--- config.mk ---
export PLATFORM = ihp-sg13g2
export DESIGN_NAME = frac_baud_gen
export DESIGN_NICKNAME = d
export VERILOG_FILES = /design/src/rtl/baud_pkg.sv /design/src/rtl/frac_divider.sv /design/src/rtl/frac_baud_gen.sv
export SDC_FILE = /design/constraint.sdc
export NUM_CORES = 1
export LEC_CHECK = 0
export ABC_AREA = 1
export BUFFER_PORTS_ARGS = -buffer_cell sg13g2_buf_2
export CAP_MARGIN = 20
export CORE_AREA = 20 20 120 196
export CTS_BUF_LIST = sg13g2_buf_4 sg13g2_buf_8
export DETAILED_ROUTE_END_ITERATION = 16
export DIE_AREA = 0 0 140 216
export HOLD_SLACK_MARGIN = 0.1
export PLACE_DENSITY = 0.78
export SETUP_SLACK_MARGIN = 0.3
export SKIP_LAST_GASP = 1
export SLEW_MARGIN = 20
export SYNTH_ARGS = -nofsm -noshare
export SYNTH_HDL_FRONTEND = slang
export SYNTH_SLANG_ARGS = --single-unit
--- constraint.sdc ---
create_clock -name clk -period 4.1 [get_ports clk]
set_input_delay 0.615 -clock clk [delete_from_list [all_inputs] [get_ports clk]]
set_output_delay 0.615 -clock clk [all_outputs]
set_load 0.02 [all_outputs]
--- src/rtl/baud_pkg.sv ---
// baud_pkg: shared types and constants for the fractional baud generator.
//   divisor_t - fixed-point divisor at the default 14.4 widths.
//   osCode_e  - oversample code, 0=4x, 1=8x, 2=16x, 3=32x.
//   TxMinInt / RxMinInt - smallest integer part each divider accepts.
//   rxShift() - right-shift that turns the bit divisor into the rx divisor.
package baud_pkg;

  localparam int DefIntWidth = 14;
  localparam int DefFracBits = 4;

  typedef struct packed {
    logic [DefIntWidth-1:0] intPart;
    logic [DefFracBits-1:0] fracPart;
  } divisor_t;

  typedef enum logic [1:0] {
    Os4x  = 2'd0,
    Os8x  = 2'd1,
    Os16x = 2'd2,
    Os32x = 2'd3
  } osCode_e;

  // A tx period below 2 clocks would leave no idle cycle between ticks;
  // rx is allowed to tick every cycle.
  localparam int TxMinInt = 2;
  localparam int RxMinInt = 1;

  // 4x oversampling divides the bit period by 4 (shift 2), 32x by 32 (shift 5).
  function automatic logic [2:0] rxShift(input osCode_e os);
    return {1'b0, os} + 3'd2;
  endfunction

endpackage

--- src/rtl/frac_divider.sv ---
// frac_divider: fractional down-counter. The period averages div clocks,
// where div is IntWidth.FracBits fixed point.
//   clk, nReset - clock and asynchronous active-low reset
//   enable      - run; while low the counter sits at its reload value
//   restart     - reload counter from div, clear accumulator
//   align       - load counter with half a period, clear accumulator
//   div         - divisor; integer part below MinInt is clamped to MinInt.0
//   tick        - one-cycle pulse when the counter reaches zero
module frac_divider
  import baud_pkg::*;
#(
  parameter int IntWidth = 14,
  parameter int FracBits = 4,
  parameter int MinInt = RxMinInt,
  parameter logic [IntWidth+FracBits-1:0] ResetDiv = '0
) (
  input  logic                         clk,
  input  logic                         nReset,
  input  logic                         enable,
  input  logic                         restart,
  input  logic                         align,
  input  logic [IntWidth+FracBits-1:0] div,
  output logic                         tick
);

  localparam int DivW = IntWidth + FracBits;
  localparam logic [IntWidth-1:0] One = IntWidth'(1);
  localparam logic [IntWidth-1:0] MinIntV = IntWidth'(MinInt);
  localparam logic [IntWidth-1:0] ResetIntRaw = ResetDiv[DivW-1:FracBits];
  localparam logic [IntWidth-1:0] ResetInt =
    (ResetIntRaw < MinIntV) ? MinIntV : ResetIntRaw;
  localparam logic [IntWidth-1:0] ResetCount = ResetInt - One;

  logic [IntWidth-1:0] count;
  logic [FracBits-1:0] acc;
  logic [IntWidth-1:0] intRaw, intEff, reloadCount, periodCount, halfInt, alignCount;
  logic [FracBits-1:0] fracEff, accNext;
  logic                carry;

  // Clamp, then work out the next period. A period lasts int clocks plus one
  // when the updated accumulator would overflow again on the next add; so a
  // fresh start (acc=0) always lasts exactly int clocks.
  always_comb begin
    intRaw  = div[DivW-1:FracBits];
    intEff  = intRaw;
    fracEff = div[FracBits-1:0];
    if (intRaw < MinIntV) begin
      intEff  = MinIntV;
      fracEff = '0;
    end
    reloadCount = intEff - One;
    accNext     = acc + fracEff;
    // accNext + fracEff overflows exactly when accNext exceeds ~fracEff.
    carry       = (accNext > ~fracEff);
    periodCount = reloadCount + IntWidth'(carry);
    halfInt     = intEff >> 1;
    alignCount  = (halfInt == '0) ? '0 : (halfInt - One);
  end

  assign tick = enable && (count == '0);

  // Counter and accumulator; align beats restart so an rx start edge wins
  // over a simultaneous bit-boundary re-phase.
  always_ff @(posedge clk or negedge nReset) begin
    if (!nReset) begin
      count <= ResetCount;
      acc   <= '0;
    end else if (!enable) begin
      count <= reloadCount;
      acc   <= '0;
    end else if (align) begin
      count <= alignCount;
      acc   <= '0;
    end else if (restart) begin
      count <= reloadCount;
      acc   <= '0;
    end else if (count == '0) begin
      count <= periodCount;
      acc   <= accNext;
    end else begin
      count <= count - One;
    end
  end

endmodule

--- src/rtl/frac_baud_gen.sv ---
// frac_baud_gen: UART baud tick generator with a fractional divisor.
//   clk, nReset - clock and asynchronous active-low reset
//   syncReset   - synchronous reset to the default configuration
//   enable      - run tick generation
//   cfgValid/cfgReady/cfgDiv/cfgOs - configuration handshake; a new
//                 configuration takes effect on the next bit boundary
//   rxSync      - start-edge pulse; moves rx ticks to mid-sample
//   txTick      - one pulse per bit period
//   rxTick      - one pulse per oversample period
module frac_baud_gen
  import baud_pkg::*;
#(
  parameter int IntWidth = 14,
  parameter int FracBits = 4,
  parameter int DefaultDiv = 166667,
  parameter int DefaultOs = 2
) (
  input  logic                         clk,
  input  logic                         nReset,
  input  logic                         syncReset,
  input  logic                         enable,
  input  logic                         cfgValid,
  output logic                         cfgReady,
  input  logic [IntWidth+FracBits-1:0] cfgDiv,
  input  logic [1:0]                   cfgOs,
  input  logic                         rxSync,
  output logic                         txTick,
  output logic                         rxTick
);

  localparam int DivW = IntWidth + FracBits;
  localparam logic [DivW-1:0] DefDivV = DivW'(DefaultDiv);
  localparam osCode_e DefOsV = osCode_e'(2'(DefaultOs));
  localparam logic [DivW-1:0] DefRxDivV = DefDivV >> rxShift(DefOsV);

  logic [DivW-1:0] divReg, pendDiv, effDiv, rxDiv;
  osCode_e         osReg, pendOs, effOs;
  logic            pending, accept, apply;
  logic            txRestart, rxRestart, rxAlign;

  assign cfgReady  = !pending;
  assign accept    = cfgValid && cfgReady;
  assign apply     = pending && (txTick || !enable);
  assign txRestart = syncReset || apply;
  assign rxRestart = txRestart || txTick;
  assign rxAlign   = rxSync && !syncReset;

  // The dividers see the configuration that will be live next cycle, so a
  // restart on apply or syncReset reloads from the new values right away.
  always_comb begin
    effDiv = divReg;
    effOs  = osReg;
    if (syncReset) begin
      effDiv = DefDivV;
      effOs  = DefOsV;
    end else if (apply) begin
      effDiv = pendDiv;
      effOs  = pendOs;
    end
    rxDiv = effDiv >> rxShift(effOs);
  end

  // Live configuration plus a single pending slot; offers made while the
  // slot is full are dropped, not queued.
  always_ff @(posedge clk or negedge nReset) begin
    if (!nReset) begin
      divReg  <= DefDivV;
      osReg   <= DefOsV;
      pendDiv <= DefDivV;
      pendOs  <= DefOsV;
      pending <= 1'b0;
    end else if (syncReset) begin
      divReg  <= DefDivV;
      osReg   <= DefOsV;
      pendDiv <= DefDivV;
      pendOs  <= DefOsV;
      pending <= 1'b0;
    end else begin
      if (apply) begin
        divReg  <= pendDiv;
        osReg   <= pendOs;
        pending <= 1'b0;
      end
      if (accept) begin
        pendDiv <= cfgDiv;
        pendOs  <= osCode_e'(cfgOs);
        pending <= 1'b1;
      end
    end
  end

  frac_divider #(
    .IntWidth(IntWidth),
    .FracBits(FracBits),
    .MinInt  (TxMinInt),
    .ResetDiv(DefDivV)
  ) txDiv (
    .clk    (clk),
    .nReset (nReset),
    .enable (enable),
    .restart(txRestart),
    .align  (1'b0),
    .div    (effDiv),
    .tick   (txTick)
  );

  frac_divider #(
    .IntWidth(IntWidth),
    .FracBits(FracBits),
    .MinInt  (RxMinInt),
    .ResetDiv(DefRxDivV)
  ) rxDivider (
    .clk    (clk),
    .nReset (nReset),
    .enable (enable),
    .restart(rxRestart),
    .align  (rxAlign),
    .div    (rxDiv),
    .tick   (rxTick)
  );

endmodule

After elaboration in Yosys (flattened, before gate mapping):

Index checks and enable logic that the tools add are counted.
W data, S select, Z words.

* bits in registers: 77
* bits in latches: 0
* RAM bits: 0
* ROM bits: 0
* output and inout bits: 3
* memories: 0

* add/subtract/negate cells: 10
* multiply operators: 0
* div/mod/pow operators: 0
* $lt $le $gt $ge: 4
* equal/unequal tests: 2
* shift-type cells: 1
* multiplexer cells: 30
* bitwise logic cells: 2
* reduce and logical (&&, ||, !) cells: 16

Operator list (count)
* $mux W14: 10
* $mux W18: 4
* $sub A14 B1 Y14 const B: 4
* $logic_not A14 Y1: 3
* $mux W4: 9
* $add A14 B1 Y14: 2
* $shr A18 B3 Y18: 1
* $lt A14 B1 Y1 const B: 1
* $lt A14 B2 Y1 const B: 1
* $sub A13 B1 Y14 const B: 1
* $add A4 B4 Y4: 2
* $gt A4 B4 Y1: 2
* $mux W2: 4
* $not A4 Y4: 2
* $logic_and A1 B1 Y1: 5
* $ne A4 B1 Y1 const B: 1
* $add A2 B2 Y3 const B: 1
* $logic_not A1 Y1: 3
* $logic_or A1 B1 Y1: 3
* $mux W1: 3
* $ne A3 B1 Y1 const B: 1
* $reduce_bool A3 Y1: 1
* $reduce_bool A2 Y1: 1

Longest topological paths before layout:

Gate-level depths: netlist (run 1).

* depth after elaboration: 17
* gate-level depth with buffers: 39
* mapped depth without buffers: 34

By module:

A second synthesis (run 1) with hierarchy kept.

* cell total of the unflattened synthesis: 957
* area, all modules: 11212.5 sq um

By module, submodules not included
* frac_baud_gen: times used 1, cells an instance 296, area an instance 4051.6 sq um
* frac_divider at rxDivider: times used 1, cells an instance 330, area an instance 3624.9 sq um
* frac_divider at txDiv: times used 1, cells an instance 331, area an instance 3536.1 sq um

Worst setup path after synthesis (run 1):

OpenSTA, ideal clock, no wires.

* path type: register to register
* start point: register txDiv.count[0]
* end point: register txDiv.count[11]
* library setup time: 0.123 ns
* arrival: 3.112 ns
* data required time: 3.977 ns
* path slack: 0.865 ns
* stages on the path, launching flop included: 34
* clock period less this slack: 3.235 ns
* path through: dfrbpq_1 > nand2_2 > nor3_2 > nand3_1 > buf_4 > nor3_2 > nand4_1 > buf_4 > nand2_2 > nand2_2 > buf_8 > buf_8 > o21ai_1 > a21oi_2 > nor4_2 > nand2_2 > nand2_2 > nand2_2 > a21oi_2 > nand2_2 > nand2_2 > nand2_2 > nand2_1 > nand2b_2 > nand2_2 > nand4_1 > nor3_2 > nand4_1 > nor2_2 > nand2_2 > nor2_2 > nand2_2 > a21o_1 > a21oi_1

* cells in the longest elaborated chain, start to end: 14
* elaborated cells on any way between the ends: 19
* those cells by class: add/sub: 4; order compare: 2; mux: 7; bitwise: 1; reduce/logical: 5

RTL lines
* from (decl): line frac_divider.sv:34 `logic [IntWidth-1:0] count;`
* from (signal assigned): line frac_divider.sv:66 `count <= ResetCount;`
* from (signal assigned): line frac_divider.sv:69 `count <= reloadCount;`
* from (signal assigned): line frac_divider.sv:72 `count <= alignCount;`
* $logic_not A14 Y1 *: line frac_divider.sv:60 `assign tick = enable && (count == '0);`
* $logic_and A1 B1 Y1 *: line frac_divider.sv:60
* $logic_or A1 B1 Y1 *: line frac_baud_gen.sv:43 `assign apply = pending && (txTick || !enable);`
* $logic_and A1 B1 Y1 *: line frac_baud_gen.sv:43
* $mux W18 *: line frac_baud_gen.sv:56 `end else if (apply) begin`
* $mux W18 *
* via effDiv[5]: line frac_baud_gen.sv:36 `logic [DivW-1:0] divReg, pendDiv, effDiv, rxDiv;`
* $lt A14 B2 Y1: line frac_divider.sv:47 `if (intRaw < MinIntV) begin`
* $mux W4: line frac_divider.sv:47
* $add A4 B4 Y4 / $not A4 Y4 (equally long branches): line frac_divider.sv:52, frac_divider.sv:54
* $gt A4 B4 Y1: line frac_divider.sv:54 `carry = (accNext > ~fracEff);`
* $add A14 B1 Y14: line frac_divider.sv:55 `periodCount = reloadCount + IntWidth'(carry);`
* $mux W14: line frac_divider.sv:77 `end else if (count == '0) begin`
* $mux W14: line frac_divider.sv:74 `end else if (restart) begin`
* $mux W14 *: line frac_divider.sv:68 `end else if (!enable) begin`

The timed path passes the listed nets; every way through them passes the cells marked *.
A chain may end at the register's enable or synchronous reset.

Worst setup path after layout (run 1):

* start point: register txDiv.count[1]
* end point: register rxDivider.count[9]

* cells in the longest elaborated chain, start to end: 17
* elaborated cells on any way between the ends: 27
* those cells by class: add/sub: 5; order compare: 2; shift: 1; mux: 11; bitwise: 1; reduce/logical: 7

RTL lines
* $logic_not A14 Y1 *: line frac_divider.sv:60
* $logic_and A1 B1 Y1 *: line frac_divider.sv:60
* $logic_or A1 B1 Y1: line frac_baud_gen.sv:43
* $logic_and A1 B1 Y1: line frac_baud_gen.sv:43
* $mux W2: line frac_baud_gen.sv:56
* $mux W2: line frac_baud_gen.sv:53 `if (syncReset) begin`
* $add A2 B2 Y3: line baud_pkg.sv:30 `return {1'b0, os} + 3'd2;`
* $shr A18 B3 Y18: line frac_baud_gen.sv:60 `rxDiv = effDiv >> rxShift(effOs);`
* $lt A14 B1 Y1: line frac_divider.sv:47
* $mux W4: line frac_divider.sv:47
* $add A4 B4 Y4 / $not A4 Y4 (equally long branches): line frac_divider.sv:52, frac_divider.sv:54
* $gt A4 B4 Y1: line frac_divider.sv:54
* $add A14 B1 Y14: line frac_divider.sv:55
* $mux W14: line frac_divider.sv:77
* $mux W14: line frac_divider.sv:74
* $mux W14: line frac_divider.sv:71 `end else if (align) begin`
* $mux W14 *: line frac_divider.sv:68
* to (signal assigned): line frac_divider.sv:69
* to (signal assigned): line frac_divider.sv:72
* to (signal assigned): line frac_divider.sv:75 `count <= reloadCount;`
* to (decl): line frac_divider.sv:34

Mark *: on every way between the ends. The rest lies on a longest branch, timed or not.

==> results of run 1 <==
[cell families after synthesis]
family,count (synthesis)
and+or+nand+nor,405
AOI/OAI and AO/OA,161
xor gates and xnor gates,29
DFF,77
buffers and inverters,156
[synthesized netlist by cell type (all sizes together)]
| cell type | count | share of area |
|---|---|---|
| nor3 | 15 | 0.018 |
| and2 | 4 | 0.0036 |
| dfrbpq | 77 | 0.37 |
| a221oi | 2 | 0.0029 |
| nand2 | 185 | 0.14 |
| nand3b | 3 | 0.0038 |
| inv | 126 | 0.068 |
| xnor2 | 24 | 0.034 |
| nor2 | 98 | 0.072 |
| a21oi | 50 | 0.047 |
| o21ai | 94 | 0.084 |
| a22oi | 11 | 0.012 |
| nand2b | 25 | 0.024 |
| nand3 | 58 | 0.052 |
| a21o | 4 | 0.0050 |
| nand4 | 5 | 0.0054 |
| and3 | 3 | 0.0038 |
| nor2b | 7 | 0.0063 |
| nor4 | 2 | 0.0043 |
| xor2 | 5 | 0.0072 |
| buf | 30 | 0.034 |
[registers in the layout, indices dropped and copies added (netlist names)]
| signal | count |
|---|---|
| divReg | 18 |
| rxDivider.acc | 4 |
| pendOs | 2 |
| txDiv.acc | 4 |
| rxDivider.count | 14 |
| pending | 1 |
| osReg | 2 |
| txDiv.count | 14 |
| pendDiv | 18 |
[timing repair]
action                                  in CTS  in global routing
endpoints found under the setup margin      15                 20
setup buffers                               12                 39
gates resized for setup                      3                 54
hold buffers                                 0                  0
pin swaps                                    4                 39
[routing by layer]
layer / vias to the layer above / GRT usage / routed length (µm)
Metal1: 2955 / - / -
Metal2: 2677 / 0.2604 / 11270
Metal3: 326 / 0.1166 / 7413
Metal4: 2 / 0.005723 / 2187
Metal5: - / 0 / 14
[power by group]
| group | total (µW) | switching [µW] | internal, µW |
|---|---|---|---|
| Sequential | 1110 | 20.1 | 1090 |
| Clock | 506 | 203 | 303 |
| Combinational | 325 | 202 | 122 |
[final timing paths]
kind                                      from             endpoint  slack (ps)  cells after the start
setup / recovery                txDiv.count[1]   rxDivider.count[9]         200                     35
min in group asynchronous               nReset          pendDiv[12]         600                      1
max in group asynchronous               nReset         txDiv.acc[2]        2510                      5
hold / removal             rxDivider.count[13]  rxDivider.count[13]         290                      1
hold reg to reg            rxDivider.count[13]  rxDivider.count[13]         290                      1
setup reg to reg                txDiv.count[1]   rxDivider.count[9]         200                     35
[stage by stage]
| stage | hold slack [ps] | area, µm² | utilization |
|---|---|---|---|
| 2_1_floorplan | 265.1 | 10120 | - |
| 3_3_place_gp | 278.3 | 10460 | 0.6158 |
| 3_5_place_dp | 280.3 | 10460 | 0.6158 |
| 4_1_cts | 288.4 | 10980 | 0.6464 |
| 5_1_grt | 305.5 | 11470 | 0.6752 |
| 6_report | 285.2 | 11470 | 0.6752 |
[layout make-up]
type	count	area (µm²)	area share
multi-input cells	595	5445	0.4748
flip-flops and latches	77	3776	0.3293
repair buffers	138	1136	0.09905
inverters	126	693.1	0.06044
clock buffers	17	401.0	0.03497
clock inverters	3	16.33	0.001424
==> results by group, run 1 <==
Timing
  • Final worst path period share: 0.9510
  • Max transition margin: 0.8660
  • Final period demand of the worst path: 3899 ps
  • Final worst clock skew: around 5.5 ps
  • Final slew viol count: 0
  • Pin slew with the least headroom to its limit: 335.9 ps
  • Final setup TNS: 0 ps
  • Setup repair after global routing missed its margin: true
  • Hold Violations, Final: 0
  • Worst setup slack after layout: roughly 200 ps
  • Number of max-fanout violations in the final report: 1
  • Maximum clock frequency: about 0.26 GHz
  • Setup-violating endpoint count in the final report: 0

Floorplanning
  • Number of core rows: 45
  • Well Taps: 0
  • Height of the die: about 220 µm
  • Placeable core region: ~17000 µm²
  • Die area: ~30000 µm²
  • Initial standard-cell utilization of the core: 0.5956
  • Die span in x: between 100 and 150 µm
  • # IOs: 29

Run
  • Max cap viols: 0

Logic synthesis
  • Ys Warns: 1
  • Cells after synthesis: 828
  • Post-synthesis cell type count: 30
  • Syn nets: roughly 850
  • Sequential-to-total area share from yosys stat: 0.3729
  • Mapped Area: 10120 µm²
  • Average cell area after synthesis: around 12 µm²
  • Simple-gate portion of the synthesized area: 0.3326
  • XOR/XNOR share of the synthesized area: 0.04162
  • Flip-flop and latch count after synthesis: just under 80
  • Largest family of logic cells by synthesized area: simple AND/OR/NAND/NOR gates
  • Mux share of post-synthesis cell area: 0
  • Share of the synthesized area in compound gates (AO/OA/AOI/OAI): 0.1510

Placement
  • Placer's final routability congestion estimate: approximately 0.5
  • Cell total after placement: 885
  • Setup slack at placement: 165.4 ps
  • Number of port buffers: 28
  • Total half-perimeter wirelength after legalization and detailed placement: ~16000 µm

Route
  • Detailed-route wire length per cell: between 20 and 25 µm
  • Drt initial violations: between 400 and 500
  • Number of vias after detailed routing: 5960
  • Count of nets left with antenna violations after detail routing: 0
  • Post-detailed-route DRC marker count: 0
  • Routed vias/inst: 6.234
  • Wirelength, routed: roughly 21000 µm
  • Length of the first detailed-routing pass in iterations: 4

GRT
  • Global route total overflow: 0
  • Initial antenna violation count: 0
  • Wire length of the first global-routing pass: 31990 µm
  • Number of global-route vias before repair: roughly 5300
  • Largest net degree at the start of global routing: 17
  • Global routing usage summed across all routing layers: 0.09134

Worst hold path
  • Type of the most critical hold path: flop to flop

Status
  • Failing checks: max-fanout violations
  • Run status: complete, but fails checks

Clock tree
  • Longest Clk Path Bufs: 2
  • Number of CTS-inserted buffers: 17
  • CTS tree: done
  • Skew-Pair Late Insertion Delay: 230 ps
  • Clock edge transition at the registers on the reported setup and hold paths: 30 ps
  • Number of levels in the clock H-tree: 4
  • Root buffer selected by CTS: sg13g2_buf_8
  • Number of clock sinks: 77

Finish
  • Fraction of layout cells with a size suffix above 1: 0.1475
  • Antenna diode count: 0
  • Filler cell count: 875
  • Non-Filler Instances: between 900 and 1000
  • Most used cells in the layout excluding fill and tap cells: sg13g2_nand2_1, sg13g2_inv_1, sg13g2_o21ai_1
  • Area growth from synthesis to layout: 13.36%
  • Number of nets in the layout: roughly 1000
  • Most common cell after layout, fill and taps aside: sg13g2_nand2_1

Power
  • Power density relative to cell area: 169.5 nW/µm²
  • Worst voltage drop across the vdd grid: between 3 and 4 mV
  • Sum of internal, switching and leakage power: ~1900 µW
  • Lkg Pwr: ~0.40 µW

Setup path
  • Worst EP required: 4210 ps
  • Startpoint types: flop
  • Number of buffer and inverter instances along the worst setup path: 6
  • Largest driver fanout on the critical path: 6
  • Top delay family on crit path: simple AND/OR/NAND/NOR gates
  • Cell at the slowest stage of the critical path: sg13g2_nor3_2
  • Most Frequent Cell on Critical Path: sg13g2_nand2_2
  • Endpoint type of the worst setup path: flop
  • Crit Path Class: flop to flop
  • Arrival time at the worst endpoint: 4010 ps
  • Max incr delay on CP: between 200 and 250 ps
(Power assumes the default switching activity.)
==> inputs of run 2 (changes only) <==
--- a/config.mk
+++ b/config.mk
@@ -14,6 +14,7 @@
 export DIE_AREA = 0 0 140 216
 export HOLD_SLACK_MARGIN = 0.1
 export PLACE_DENSITY = 0.78
+export REMOVE_ABC_BUFFERS = 1
 export SETUP_SLACK_MARGIN = 0.3
 export SKIP_LAST_GASP = 1
 export SLEW_MARGIN = 20
==> results by group, run 2 (synthesized netlist as in run 1, its figures left out) <==
Timing
  • Final setup TNS: 0 ps
  • Hold Violations, Final: 0
  • Final slew viol count: 0
  • Number of max-fanout violations in the final report: 1
  • Final worst path period share: 0.9016
  • Maximum clock frequency: 0.2705 GHz
  • Max transition margin: 0.8648
  • Final worst clock skew: about 9.7 ps
  • Setup-violating endpoint count in the final report: 0
  • Pin slew with the least headroom to its limit: 338.9 ps
  • Setup repair after global routing missed its margin: true
  • Final period demand of the worst path: roughly 3700 ps

Clock tree
  • CTS tree: done
  • Longest Clk Path Bufs: 2
  • Number of levels in the clock H-tree: 4
  • Number of clock sinks: between 70 and 80
  • Skew-Pair Late Insertion Delay: roughly 230 ps
  • Clock edge transition at the registers on the reported setup and hold paths: 30 ps
  • Number of CTS-inserted buffers: 17
  • Root buffer selected by CTS: sg13g2_buf_8

GRT
  • Global routing usage summed across all routing layers: 0.09276
  • Global route total overflow: 0
  • Global routing's busiest layer: Metal2
  • Global-route track usage on Metal4: 0.008886
  • Number of global-route vias before repair: approximately 5200
  • Initial antenna violation count: 0
  • Metal2 Track Usage GR: 0.2690
  • Largest net degree at the start of global routing: 17
  • Wire length of the first global-routing pass: around 32000 µm
  • GR Metal3 Demand/Resource: 0.1125

Route
  • Post-detailed-route DRC marker count: 0
  • Count of nets left with antenna violations after detail routing: 0
  • Number of vias after detailed routing: between 5000 and 6000
  • Drt initial violations: 353
  • Routed vias/inst: roughly 6.1
  • Metal4 Wirelength: 2235 µm
  • Wirelength, routed: 20930 µm
  • Detailed-route wire length per cell: between 20 and 25 µm
  • Metal3 routed WL: 7073 µm
  • Routed length on Metal2: ~12000 µm
  • Length of the first detailed-routing pass in iterations: 5

Placement
  • Total half-perimeter wirelength after legalization and detailed placement: roughly 17000 µm
  • Placer's final routability congestion estimate: 0.5006
  • Number of port buffers: 28

Setup path
  • Reg-to-Reg End: rxDivider.count[10]
  • Largest driver fanout on the critical path: 7
  • Max incr delay on CP: around 190 ps
  • Startpoint types: flop
  • Worst EP required: between 4000 and 5000 ps
  • Register-to-register path setup slack: slightly above 400 ps
  • Cell at the slowest stage of the critical path: sg13g2_dfrbpq_2
  • Crit Path Class: flop to flop
  • Endpoint type of the worst setup path: flop
  • Beginning of the worst register-to-register path: txDiv.count[1]
  • Arrival time at the worst endpoint: ~3800 ps
  • Cell count of the worst reg-to-reg path: 35
  • Most Frequent Cell on Critical Path: sg13g2_nand3_1

Floorplanning
  • Well Taps: 0
  • Die span in x: ~140 µm
  • Height of the die: approximately 220 µm
  • Placeable core region: ~17000 µm²
  • Number of core rows: between 40 and 50
  • # IOs: 29
  • Die area: roughly 30000 µm²
  • Initial standard-cell utilization of the core: 0.5956

Worst hold path
  • Type of the most critical hold path: flop to flop
  • Worst Hold Depth: 1
  • Capture endpoint of the worst hold path: rxDivider.count[13]
  • Critical hold path startpoint: rxDivider.count[13]

Finish
  • Antenna diode count: 0
  • Number of nets in the layout: 990
  • Most used cells in the layout excluding fill and tap cells: sg13g2_nand2_1, sg13g2_inv_1, sg13g2_buf_1
  • Largest registers: divReg (18), pendDiv (18)
  • Filler cell count: approximately 910
  • Fraction of layout cells with a size suffix above 1: 0.1295
  • Area growth from synthesis to layout: 13.38%
  • Most common cell after layout, fill and taps aside: sg13g2_nand2_1

Run
  • Max cap viols: 0

Status
  • Failing checks: max-fanout violations
  • Run status: complete, but fails checks

Power
  • Portion of total power attributed to combinational logic: 0.166
  • Power density relative to cell area: 168.9 nW/µm²
  • Sum of internal, switching and leakage power: around 1900 µW
  • Lkg Pwr: roughly 0.39 µW
  • Total internal power: approximately 1500 µW
  • Switch Pwr: roughly 420 µW
  • Sequential share of power: 0.574
  • Clock power share: 0.260
  • Net switching fraction of the power: 0.2167
  • Worst voltage drop across the vdd grid: between 3 and 4 mV
[run 2: changes by cell type in the layout (fill, tap and decap cells not counted), moves of 3 or more]
cell | before | now
sg13g2_buf_4 | 1 | 5
sg13g2_a21oi_1 | 41 | 46
sg13g2_a21oi_2 | 9 | 4
sg13g2_nand2_1 | 150 | 157
sg13g2_buf_1 | 91 | 100
sg13g2_nand2_2 | 35 | 28
sg13g2_nor2_2 | 13 | 10
sg13g2_buf_2 | 43 | 40
sg13g2_nor2_1 | 85 | 88
[run 2: layer usage]
layer	part of all wire	up-vias
Metal5	0.0012	-
Metal4	0.11	2
Metal3	0.34	282
Metal2	0.55	2615
Metal1	-	2975
[run 2: critical path: cells and delay by family, from the launching register on]
family | cells | cell delay, ps
and+or+nand+nor | 27 | 2560
buffers and inverters | 6 | 670
DFF | 1 | 190
AOI/OAI and AO/OA | 2 | 160
[run 2: metrics by stage]
step                      worst slack [ps]  utilization  instances  instance area (µm²)  hold slack (ps)
after floorplan                      230.8            -        798                 9776            265.1
after global placement               321.3       0.6144        881                10430            275.9
after detailed placement             95.91       0.6144        881                10430            277.1
after CTS                            302.3       0.6416        906                10900            286.1
after global routing                 134.5       0.6753        965                11470            295.0
final                                403.6       0.6753        965                11470            281.7
[run 2: repair_timing]
item,4_1_cts,5_1_grt
pin swaps,2,35
hold buffers,0,0
gates resized for setup,0,37
setup endpoints to repair,9,20
setup buffers,5,59
[run 2: power groups by stage]
stage                     combinational [µW]  clock, µW  sequential, µW
after floorplan                          207          0            1120
after global placement                   286          0            1120
after detailed placement                 293          0            1120
after CTS                                297        512            1110
after global routing                     356        541            1120
final                                    321        504            1110
[run 2: worst max path at each step]
stage	cells after the start	endpoint	slack [ps]	start
after floorplan	33	rxDivider.count[9]	230	txDiv.count[0]
after global placement	25	txDiv.count[11]	320	syncReset
after detailed placement	32	txDiv.count[12]	100	txDiv.count[0]
after CTS	37	rxDivider.count[11]	300	txDiv.count[0]
after global routing	35	rxDivider.count[9]	130	txDiv.count[1]
final	35	rxDivider.count[10]	400	txDiv.count[1]
[run 2: area by class of cell]
type / instances / area, µm² / area share
flip-flops and latches: 77 / 3776 / 0.3292
repair buffers: 147 / 1208 / 0.1054
multi-input cells: 595 / 5374 / 0.4686
clock buffers: 17 / 401.0 / 0.03496
clock inverters: 3 / 16.33 / 0.001424
inverters: 126 / 693.1 / 0.06043
==> inputs of run 3 (changes only) <==
--- a/config.mk
+++ b/config.mk
@@ -8,12 +8,12 @@
 export ABC_AREA = 1
 export BUFFER_PORTS_ARGS = -buffer_cell sg13g2_buf_2
 export CAP_MARGIN = 20
-export CORE_AREA = 20 20 120 196
+export CORE_AREA = 20 20 151 154
 export CTS_BUF_LIST = sg13g2_buf_4 sg13g2_buf_8
 export DETAILED_ROUTE_END_ITERATION = 16
-export DIE_AREA = 0 0 140 216
+export DIE_AREA = 0 0 171 174
 export HOLD_SLACK_MARGIN = 0.1
-export PLACE_DENSITY = 0.78
+export PLACE_DENSITY = 0.79
 export REMOVE_ABC_BUFFERS = 1
 export SETUP_SLACK_MARGIN = 0.3
 export SKIP_LAST_GASP = 1
==> results by group, run 3 (synthesized netlist as in run 1, its figures left out) <==
Status
  • Run status: complete, but fails checks
  • Failing checks: max-fanout violations

Clock tree
  • Skew-Pair Late Insertion Delay: between 300 and 400 ps
  • Number of CTS-inserted buffers: 17
  • Longest Clk Path Bufs: 2
  • Clock edge transition at the registers on the reported setup and hold paths: roughly 40 ps
  • Root buffer selected by CTS: sg13g2_buf_4
  • Number of levels in the clock H-tree: 4
  • Number of clock sinks: 77
  • Number of hold buffers added after cts: 0
  • CTS tree: done

Setup path
  • Largest driver fanout on the critical path: 7
  • Arrival time at the worst endpoint: 3970 ps
  • Most Frequent Cell on Critical Path: sg13g2_buf_1
  • Cell at the slowest stage of the critical path: sg13g2_dfrbpq_2
  • Startpoint types: flop
  • Max incr delay on CP: ~200 ps
  • Endpoint type of the worst setup path: flop
  • Crit Path Class: flop to flop
  • Worst EP required: roughly 4300 ps

Timing
  • Worst setup slack after layout: 334.7 ps
  • Final worst clock skew: around 4.7 ps
  • Max transition margin: 0.8527
  • Final slew viol count: 0
  • Pin slew with the least headroom to its limit: about 370 ps
  • Number of max-fanout violations in the final report: 1
  • Final period demand of the worst path: 3765 ps
  • Setup-violating endpoint count in the final report: 0
  • Setup repair after global routing missed its margin: true
  • Hold Violations, Final: 0
  • Final worst path period share: 0.9184
  • Maximum clock frequency: 0.2656 GHz
  • Final setup TNS: 0 ps

Placement
  • Placer's final routability congestion estimate: about 0.52
  • Number of port buffers: 28
  • Total half-perimeter wirelength after legalization and detailed placement: approximately 16000 µm
  • Cell total after placement: about 900
  • Setup slack at placement: 147.6 ps

Run
  • Max cap viols: 0

Finish
  • Area growth from synthesis to layout: 20.56%
  • Util after Layout: 0.7268
  • Non-Filler Instances: roughly 1000
  • Most used cells in the layout excluding fill and tap cells: sg13g2_buf_1, sg13g2_nand2_1, sg13g2_inv_1
  • Filler cell count: 754
  • Register area: between 3000 and 4000 µm²
  • Largest registers: divReg (18), pendDiv (18)
  • Number of nets in the layout: 1070
  • Fraction of layout cells with a size suffix above 1: 0.1617
  • Antenna diode count: 0
  • Footprint of the multi-input gates: about 5500 µm²
  • Most common cell after layout, fill and taps aside: sg13g2_buf_1

GRT
  • Global route total overflow: 0
  • Number of global-route vias before repair: 5420
  • Initial antenna violation count: 0
  • Largest net degree at the start of global routing: 17
  • Global routing usage summed across all routing layers: 0.09095
  • Wire length of the first global-routing pass: between 30000 and 40000 µm

Floorplanning
  • Number of core rows: 34
  • Die area: approximately 30000 µm²
  • Well Taps: 0
  • Height of the die: 174 µm
  • Die span in x: 171 µm
  • # IOs: 29
  • Placeable core region: approximately 17000 µm²
  • Initial standard-cell utilization of the core: 0.6028

Power
  • Power density relative to cell area: ~160 nW/µm²
  • Lkg Pwr: ~0.37 µW
  • Sum of internal, switching and leakage power: roughly 2000 µW
  • Worst voltage drop across the vdd grid: approximately 4.3 mV

Route
  • Metal4 Wirelength: 2011 µm
  • Detailed-route wire length per cell: 21.84 µm
  • Length of the first detailed-routing pass in iterations: 4
  • Drt initial violations: 385
  • Count of nets left with antenna violations after detail routing: 0
  • Wirelength, routed: roughly 23000 µm
  • Post-detailed-route DRC marker count: 0
  • Routed vias/inst: approximately 6.1
  • Metal3 routed WL: about 9500 µm
  • Number of vias after detailed routing: roughly 6400
  • Routed length on Metal2: around 11000 µm

Worst hold path
  • Type of the most critical hold path: flop to flop
[run 3: cell count changes in the layout (fill, tap and decap cells not counted), sizes merged]
cell | before | now
buf | 164 | 244
[run 3: what timing repair did]
action	4_1_cts	5_1_grt
endpoints found under the setup margin	15	20
hold endpoints to repair	0	0
setup buffers	2	143
resized for setup	1	79
pin swaps	2	60
[run 3: worst max-delay path, delay by kind of cell (launching register included)]
kind,cells,cell delay (ps)
buffers and inverters,12,970
AOI/OAI and AO/OA,1,60
DFF,1,200
and+or+nand+nor,24,2430
[run 3: per-layer routing]
metal | up-vias | global-route usage | share of wire
Metal5 | - | 0 | 0.00092
Metal4 | 6 | 0.0002998 | 0.088
Metal3 | 366 | 0.1461 | 0.42
Metal2 | 2887 | 0.2253 | 0.49
Metal1 | 3124 | - | -
[run 3: final timing paths]
check                                from                  to  slack [ps]  depth (start not counted)
hold reg to reg               pendDiv[17]         pendDiv[17]         290                          2
hold / removal                pendDiv[17]         pendDiv[17]         290                          2
max in group asynchronous          nReset          divReg[12]        2830                          4
setup / recovery           txDiv.count[0]  rxDivider.count[9]         330                         37
min in group asynchronous          nReset    rxDivider.acc[2]         700                          2
setup reg to reg           txDiv.count[0]  rxDivider.count[9]         330                         37
[run 3: power breakdown]
| part | internal, µW | switching, µW | total (µW) |
|---|---|---|---|
| Combinational | 144 | 224 | 368 |
| Sequential | 1090 | 20.9 | 1110 |
| Clock | 296 | 207 | 503 |
| Total | 1530 | 452 | 1980 |
[run 3: layout make-up]
cell class | instances | share of cell area
multi-input combinational | 595 | 0.4525
sequential | 77 | 0.3096
timing repair buffer | 227 | 0.1467
inverter | 126 | 0.05773
clock buffer | 17 | 0.03214
clock inverter | 3 | 0.001339
[run 3: per-stage QoR]
stage	cell area, µm²	hold WS [ps]
after detailed placement	10420	284.5
final	12190	288.6
after CTS	10860	294.2
after global placement	10420	274.7
after global routing	12190	306.7
after floorplan	9776	265.1
